===== config.mk =====
export PLATFORM = ihp-sg13g2
export DESIGN_NAME = chan_scan_mux_flat
export DESIGN_NICKNAME = d
export VERILOG_FILES = /design/src/rtl/chan_scan_mux_if.sv /design/src/rtl/chan_scan_mux.sv /design/src/flat_wrapper.sv
export SDC_FILE = /design/constraint.sdc
export NUM_CORES = 1
export LEC_CHECK = 0
export BUFFER_PORTS_ARGS = -buffer_cell sg13g2_buf_2
export CAP_MARGIN = 20
export CORE_ASPECT_RATIO = 1.2
export CORE_UTILIZATION = 40
export CTS_BUF_LIST = sg13g2_buf_4
export DETAILED_ROUTE_END_ITERATION = 12
export PLACE_DENSITY = 0.67
export SYNTH_ARGS = -nofsm -noshare
export SYNTH_HDL_FRONTEND = slang
export SYNTH_SLANG_ARGS = --single-unit

===== constraint.sdc =====
create_clock -name clk -period 3 [get_ports clk]
set_input_delay 0.45 -clock clk [delete_from_list [all_inputs] [get_ports clk]]
set_output_delay 0.45 -clock clk [all_outputs]
set_load 0.005 [all_outputs]

===== src/rtl/chan_scan_mux_if.sv =====
// ---------------------------------------------------------------------------
// chan_scan_mux_if
//
// Bundle of the data-path and handshake signals of chan_scan_mux.
//
// Handshake: a word moves from the mux to the consumer on a rising clock edge
// where out_valid && out_ready. out_valid never depends combinationally on
// out_ready. While out_valid=1 and out_ready=0, out_data/out_ch/out_valid are
// held stable. out_ready is a don't-care while out_valid=0.
//
// Signals:
//   in_data   NCH*WIDTH  channel k at bits [k*WIDTH +: WIDTH]
//   in_valid  NCH        per-channel data-valid
//   mode      1          0 = manual select, 1 = auto-scan
//   sel       SELW       manual channel select
//   out_data  WIDTH      registered selected data
//   out_ch    SELW       channel index out_data came from
//   out_valid 1          out_data holds a word
//   out_ready 1          consumer accepts the word
//
// Modports:
//   master - the environment (sources + consumer)
//   slave  - the mux itself
//
// Parameters must match the ones given to chan_scan_mux.
// ---------------------------------------------------------------------------
interface chan_scan_mux_if #(
    parameter int WIDTH = 8,
    parameter int NCH   = 4,
    parameter int SELW  = 2
);
    logic [NCH*WIDTH-1:0] in_data;
    logic [NCH-1:0]       in_valid;
    logic                 mode;
    logic [SELW-1:0]      sel;
    logic [WIDTH-1:0]     out_data;
    logic [SELW-1:0]      out_ch;
    logic                 out_valid;
    logic                 out_ready;

    modport master (
        output in_data,
        output in_valid,
        output mode,
        output sel,
        output out_ready,
        input  out_data,
        input  out_ch,
        input  out_valid
    );

    modport slave (
        input  in_data,
        input  in_valid,
        input  mode,
        input  sel,
        input  out_ready,
        output out_data,
        output out_ch,
        output out_valid
    );
endinterface


===== src/rtl/chan_scan_mux.sv =====
// ---------------------------------------------------------------------------
// chan_scan_mux
//
// Selects one of NCH channels of WIDTH bits into a single registered output
// word with a valid/ready handshake towards a consumer that may stall.
//
// Two modes, chosen by bus.mode and tracked by a two-state FSM:
//   MAN  - channel bus.sel is captured every free cycle.
//   SCAN - channels are visited round-robin; DWELL words are taken from a
//          channel before moving on. A channel with no valid data costs one
//          bubble cycle and the scan moves past it.
//
// The capture made on an edge always follows the state held before that
// edge, so the edge that switches MAN->SCAN still captures with MAN rules
// and merely clears the scan pointer and dwell counter.
//
// Handshake: the output register is "free" when it is empty or being read
// (!out_valid || out_ready). Only a free register loads a new word; while
// stalled, out_data/out_ch/out_valid and the scan pointer/counter all hold.
//
// Ports:
//   clk        clock, all state updates on the rising edge
//   reset      asynchronous, active-high reset
//   bus        chan_scan_mux_if slave modport (data, valid, mode, sel,
//              out_data, out_ch, out_valid, out_ready)
//   dbg_state  current FSM state (0 = MAN, 1 = SCAN)
//   dbg_ptr    scan pointer
//   dbg_cnt    dwell counter
//
// Parameters:
//   WIDTH  data width per channel
//   NCH    number of channels, 2..16
//   SELW   select/pointer width, 2**SELW >= NCH
//   DWELL  words taken from one channel before the scan advances, >= 1
// ---------------------------------------------------------------------------
module chan_scan_mux #(
    parameter int WIDTH = 8,
    parameter int NCH   = 4,
    parameter int SELW  = 2,
    parameter int DWELL = 2
) (
    input  logic                    clk,
    input  logic                    reset,
    chan_scan_mux_if.slave          bus,
    output logic                    dbg_state,
    output logic [SELW-1:0]         dbg_ptr,
    output logic [$clog2(DWELL):0]  dbg_cnt
);

    // Dwell counter is one bit wider than needed to hold DWELL-1 so the
    // terminal compare never has to deal with a truncated constant.
    localparam int CW = $clog2(DWELL) + 1;

    // Number of addressable select codes; codes >= NCH are out of range.
    localparam int NSLOT = 2 ** SELW;

    localparam logic [SELW-1:0] LAST_PTR  = SELW'(NCH - 1);
    localparam logic [CW-1:0]   LAST_CNT  = CW'(DWELL - 1);
    localparam logic [SELW:0]   NCH_LIMIT = (SELW + 1)'(NCH);

    typedef enum logic {
        ST_MAN  = 1'b0,
        ST_SCAN = 1'b1
    } state_t;

    // -----------------------------------------------------------------------
    // Channel view padded to the full select range. Unused slots read as
    // zero data / not valid, which keeps every index in range for any sel.
    // -----------------------------------------------------------------------
    logic [WIDTH-1:0] ch_data  [NSLOT];
    logic [NSLOT-1:0] ch_valid;

    for (genvar k = 0; k < NSLOT; k++) begin : g_slot
        if (k < NCH) begin : g_used
            assign ch_data[k]  = bus.in_data[k*WIDTH +: WIDTH];
            assign ch_valid[k] = bus.in_valid[k];
        end else begin : g_unused
            assign ch_data[k]  = '0;
            assign ch_valid[k] = 1'b0;
        end
    end

    // -----------------------------------------------------------------------
    // State
    // -----------------------------------------------------------------------
    state_t           state_q, state_d;
    logic [SELW-1:0]  ptr_q, ptr_d;
    logic [CW-1:0]    cnt_q, cnt_d;
    logic [WIDTH-1:0] out_data_q, out_data_d;
    logic [SELW-1:0]  out_ch_q, out_ch_d;
    logic             out_valid_q, out_valid_d;

    logic             reg_free;
    logic             sel_ok;
    logic             scan_entry;
    logic [SELW-1:0]  ptr_adv;

    assign reg_free   = !out_valid_q || bus.out_ready;
    assign sel_ok     = ({1'b0, bus.sel} < NCH_LIMIT);
    assign scan_entry = (state_q == ST_MAN) && (state_d == ST_SCAN);

    // Pointer wraps at NCH-1 rather than at 2**SELW-1, so it never reaches
    // an out-of-range channel.
    assign ptr_adv = (ptr_q == LAST_PTR) ? '0 : ptr_q + SELW'(1);

    // -----------------------------------------------------------------------
    // State register
    // -----------------------------------------------------------------------
    always_ff @(posedge clk or posedge reset) begin
        if (reset) begin
            state_q     <= ST_MAN;
            ptr_q       <= '0;
            cnt_q       <= '0;
            out_data_q  <= '0;
            out_ch_q    <= '0;
            out_valid_q <= 1'b0;
        end else begin
            state_q     <= state_d;
            ptr_q       <= ptr_d;
            cnt_q       <= cnt_d;
            out_data_q  <= out_data_d;
            out_ch_q    <= out_ch_d;
            out_valid_q <= out_valid_d;
        end
    end

    // -----------------------------------------------------------------------
    // Next state and capture logic
    // -----------------------------------------------------------------------
    always_comb begin
        state_d     = state_q;
        ptr_d       = ptr_q;
        cnt_d       = cnt_q;
        out_data_d  = out_data_q;
        out_ch_d    = out_ch_q;
        out_valid_d = out_valid_q;

        // The state simply tracks the mode input.
        case (state_q)
            ST_MAN:  if (bus.mode)  state_d = ST_SCAN;
            ST_SCAN: if (!bus.mode) state_d = ST_MAN;
            default: state_d = ST_MAN;
        endcase

        if (reg_free) begin
            case (state_q)
                ST_MAN: begin
                    if (sel_ok) begin
                        out_data_d  = ch_data[bus.sel];
                        out_ch_d    = bus.sel;
                        out_valid_d = ch_valid[bus.sel];
                    end else begin
                        // Out-of-range select: drop valid, keep last word.
                        out_valid_d = 1'b0;
                    end
                end

                ST_SCAN: begin
                    if (ch_valid[ptr_q]) begin
                        out_data_d  = ch_data[ptr_q];
                        out_ch_d    = ptr_q;
                        out_valid_d = 1'b1;
                        if (cnt_q == LAST_CNT) begin
                            ptr_d = ptr_adv;
                            cnt_d = '0;
                        end else begin
                            cnt_d = cnt_q + CW'(1);
                        end
                    end else begin
                        // Empty channel: one bubble, then move on. The last
                        // word and its channel index are left in place.
                        out_valid_d = 1'b0;
                        ptr_d       = ptr_adv;
                        cnt_d       = '0;
                    end
                end

                default: begin
                    out_valid_d = 1'b0;
                end
            endcase
        end

        // Entering scan always starts from channel 0 with a fresh dwell,
        // independent of whether the output register was free.
        if (scan_entry) begin
            ptr_d = '0;
            cnt_d = '0;
        end
    end

    // -----------------------------------------------------------------------
    // Outputs
    // -----------------------------------------------------------------------
    assign bus.out_data  = out_data_q;
    assign bus.out_ch    = out_ch_q;
    assign bus.out_valid = out_valid_q;

    assign dbg_state = (state_q == ST_SCAN);
    assign dbg_ptr   = ptr_q;
    assign dbg_cnt   = cnt_q;

endmodule


===== src/flat_wrapper.sv =====
// flat-port wrapper written by rule: the top's interface ports become plain ports
module chan_scan_mux_flat 
#(
    parameter int WIDTH = 8,
    parameter int NCH   = 4,
    parameter int SELW  = 2,
    parameter int DWELL = 2
)
  (clk, reset, dbg_state, dbg_ptr, dbg_cnt, bus_in_data, bus_in_valid, bus_mode, bus_sel, bus_out_ready, bus_out_data, bus_out_ch, bus_out_valid);
  chan_scan_mux_if #(.WIDTH(WIDTH), .NCH(NCH), .SELW(SELW)) bus_i ();
  input  logic clk;
  input  logic reset;
  output logic dbg_state;
  output logic [SELW-1:0] dbg_ptr;
  output logic [$clog2(DWELL):0] dbg_cnt;
  input wire logic [$bits(bus_i.in_data)-1:0] bus_in_data;
  input wire logic [$bits(bus_i.in_valid)-1:0] bus_in_valid;
  input wire logic [$bits(bus_i.mode)-1:0] bus_mode;
  input wire logic [$bits(bus_i.sel)-1:0] bus_sel;
  input wire logic [$bits(bus_i.out_ready)-1:0] bus_out_ready;
  output wire logic [$bits(bus_i.out_data)-1:0] bus_out_data;
  output wire logic [$bits(bus_i.out_ch)-1:0] bus_out_ch;
  output wire logic [$bits(bus_i.out_valid)-1:0] bus_out_valid;
  assign bus_i.in_data = bus_in_data;
  assign bus_i.in_valid = bus_in_valid;
  assign bus_i.mode = bus_mode;
  assign bus_i.sel = bus_sel;
  assign bus_i.out_ready = bus_out_ready;
  assign bus_out_data = bus_i.out_data;
  assign bus_out_ch = bus_i.out_ch;
  assign bus_out_valid = bus_i.out_valid;
  chan_scan_mux #(.WIDTH(WIDTH), .NCH(NCH), .SELW(SELW), .DWELL(DWELL)) u_core (.clk(clk), .reset(reset), .bus(bus_i), .dbg_state(dbg_state), .dbg_ptr(dbg_ptr), .dbg_cnt(dbg_cnt));
endmodule

==> results by group <==
Setup path
  • Worst r2r path cells: 5
  • Reg2Reg Capture Point: u_core.bus.out_data[2]$_DFFE_PP0P_
  • Launch point of the worst reg-to-reg path: u_core.dbg_ptr[0]$_DFFE_PP0P_
  • Type of the worst setup path: reg -> out
  • Crit start category: flop
  • Crit-path max FO: 8
  • FF-to-FF setup slack: between 1.5 and 2 ns
  • Crit end category: output port
  • Critical path arrival: 0.91 ns
  • Critical path data required time: 2.55 ns

Power
  • Sequential share of power: 46.5%
  • Sw Share: roughly a quarter
  • P per Cell Area: 346 mW/mm^2
  • Clock power share: 11.4%
  • Psw: about 230 uW
  • Lkg Pwr: 179 nW
  • Logic pwr share: 42.1%
  • P_int: 733 uW
  • Worst vdd ir: 1.58 mV

Floorplan
  • FP Rows: 21
  • Initial core utilization: between 40% and 50%
  • Die width: 103 um
  • DIE AREA: 0.0120 mm^2
  • Die Y: 116 um
  • N_taps: 0
  • Core footprint: 0.00533 mm^2
  • I/O pin count: 58

Min path
  • Worst Hold Path Cells: 2
  • Worst hold start: u_core.dbg_cnt[1]$_DFFE_PP0P_
  • Hold Crit Class: reg -> reg
  • Worst hold endpoint: u_core.dbg_cnt[1]$_DFFE_PP0P_

Synthesis
  • Avg Inst Size Synth: 23.0 um^2
  • Register area share after synthesis: between 30% and 40%
  • Largest family of logic cells by synthesized area: multiplexers
  • Fraction of the mapped netlist area in simple logic gates: 8.54%
  • Synth Register Bits: 16
  • Mux contribution to synthesized area: 46.5%
  • Compound-Gate Fraction of Synth Area: 4.02%
  • Area of the mapped netlist: 0.00221 mm^2
  • Most instantiated cells after synthesis: 23 x mux2_1, 16 x dfrbpq_1, 16 x mux4_1
  • XOR/XNOR Fraction of Synth Area: 0%
  • Count of cell types in the netlist: 23
  • Count leader, synth: mux2_1
  • Cell taking the most area after synthesis: dfrbpq_1
  • Post-synth top flop: dfrbpq_1
  • Syn Inst Count: 96
  • Synth top area share: a little over a third
  • Ranking of synthesized cells by area: dfrbpq_1 35%, mux4_1 28%, mux2_1 19%
  • Synth Net Count: 138
  • Yosys warning count: 1

Routing
  • Drt first-iter violations: roughly 50
  • Via count: approximately 980
  • Vias per cell: 6.07
  • Wire length per cell: 31.7 um
  • DRT Pass-1 Iters: 4
  • DRT antenna net count: 0
  • DRC violations left: 0
  • Detailed Route WL: 5110 um

Global routing
  • GR Overflow Total: 0
  • Global-route wire length before repair: 7670 um
  • Vias in the first global route: 1053
  • Gr usage total: 6.06%
  • Initial antenna violation count: 0
  • Pin count of the biggest net entering global routing: 9

Timing
  • Slew @ Worst Pin: 0.271 ns
  • Hold Vio Cnt, Final: 0
  • Minimum clock period: 1.36 ns
  • Endpoints failing setup: 0
  • Slew Limit Headroom: 89.2%
  • RSZ-0062 raised after global routing: no
  • Final critical-path share of the clock period: 45.3%
  • Max-slew violations: 0
  • Skew final: 0.00297 ns
  • Max Clk Rate: ~740 MHz
  • Max-fanout violation count: 0
  • Post-route setup TNS: 0 ns
  • Setup ws final: 1.64 ns

Clock tree
  • CTS Hold Buffers Added: 0
  • # Post-CTS Setup Buffers: 0
  • # H-tree levels: 2
  • CTS tree: built
  • Post-CTS sizing: 0
  • Max Root-Sink Buffers: 2
  • Worst skew pair latency: 0.18 ns
  • CTS sink cnt: 16
  • CTS root buf: buf_4
  • Num CTS Buffers: 5
  • Clock Pin Slew Worst Setup and Hold Paths: 0.04 ns

Placed design
  • Port Buffers: between 50 and 60
  • Dpl ws: 1.52 ns
  • GP Congestion: around 0.54
  • DP HPWL: 4410 um

Layout
  • Area delta synth->final: 25.8%
  • Share of cells above drive strength 1: roughly 40%
  • Fin nets: 205
  • Ant diodes: 0
  • Fillers: between 200 and 300

Run status
  • Status: finished, final reports clean

Flow run
  • Max-cap viol count: 0
## layout make-up
class	instances	area, um^2	share of cell area, %
inverters	5	29.0	1.04
clock buffers	5	72.6	2.61
repair buffers	67	590	21.2
flip-flops and latches	16	784	28.2
multi-input cells	68	1300	46.9
## per-stage QoR
| stage | total power, mW | util, % | instances | hold slack (ns) | area, um^2 |
|---|---|---|---|---|---|
| detailed placement | 0.860 | 50.7 | 156 | 0.270 | 2710 |
| floorplan | 0.746 | - | 96 | 0.261 | 2210 |
| CTS | 0.971 | 52.1 | 161 | 0.280 | 2780 |
| finish | 0.962 | 52.1 | 161 | 0.283 | 2780 |
| global placement | 0.849 | 50.7 | 156 | 0.265 | 2710 |
| global route | 1.02 | 52.1 | 161 | 0.304 | 2780 |
## power groups by stage
stage          registers (mW)  clock network (mW)  logic (mW)
6_report                0.447               0.110       0.405
5_1_grt                 0.457               0.123       0.436
4_1_cts                 0.448               0.113       0.410
3_5_place_dp            0.451                   0       0.409
3_3_place_gp            0.448                   0       0.402
2_1_floorplan           0.441                   0       0.305
## sequential cells by signal (all words and copies together), names as in the netlist
name,flops
u_core.dbg_ptr,2
u_core.bus.out_ch,2
u_core.dbg_state,1
u_core.bus.out_data,8
u_core.dbg_cnt,2
u_core.bus.out_valid,1
## worst max-delay path: stages (launching register included)
cell and delay [ns]:
dfrbpq_1 0.19, buf_1 0.21, buf_1 0.21, buf_2 0.12
## cell usage in the layout (no fill, tap or decap), types with 3 or more instances in the layout
master / netlist / layout
nand2b_1: 5 / 5
inv_1: 4 / 4
buf_1: 3 / 10
dfrbpq_1: 16 / 16
nor2_1: 3 / 3
mux4_1: 16 / 16
buf_2: 1 / 57
nand3_1: 3 / 3
buf_4: 1 / 5
mux2_1: 23 / 23
nor2b_1: 4 / 4
## cell families after synthesis
| logic type | Yosys count |
|---|---|
| AOI/OAI and AO/OA | 8 |
| DFF | 16 |
| muxes | 39 |
| and+or+nand+nor | 21 |
| buffers and inverters | 12 |
## how the worst max path moves through the flow
stage                                  start                                 end  slack, ns  cells after the start
2_1_floorplan                     bus_sel[0]  u_core.bus.out_data[0]$_DFFE_PP0P_       1.77                      4
6_report       u_core.dbg_ptr[1]$_DFFE_PP0P_                          dbg_ptr[1]       1.64                      3
3_5_place_dp                      bus_sel[0]  u_core.bus.out_data[1]$_DFFE_PP0P_       1.52                      5
3_3_place_gp                 bus_in_valid[2]  u_core.bus.out_data[3]$_DFFE_PP0P_       1.54                      6
4_1_cts        u_core.dbg_ptr[1]$_DFFE_PP0P_                          dbg_ptr[1]       1.62                      3
5_1_grt        u_core.dbg_ptr[1]$_DFFE_PP0P_                          dbg_ptr[1]       1.57                      3
## routing by layer
metal | up-vias | track usage, % | part of all wire [%] | routed length, um
Metal1 | 529 | - | - | -
Metal2 | 427 | 17.9 | 62 | 3180
Metal3 | 22 | 7.70 | 35 | 1810
Metal4 | 0 | 0 | 2.3 | 115
Metal5 | - | 0 | 0 | 0
Power figures use the tool's default switching activity.
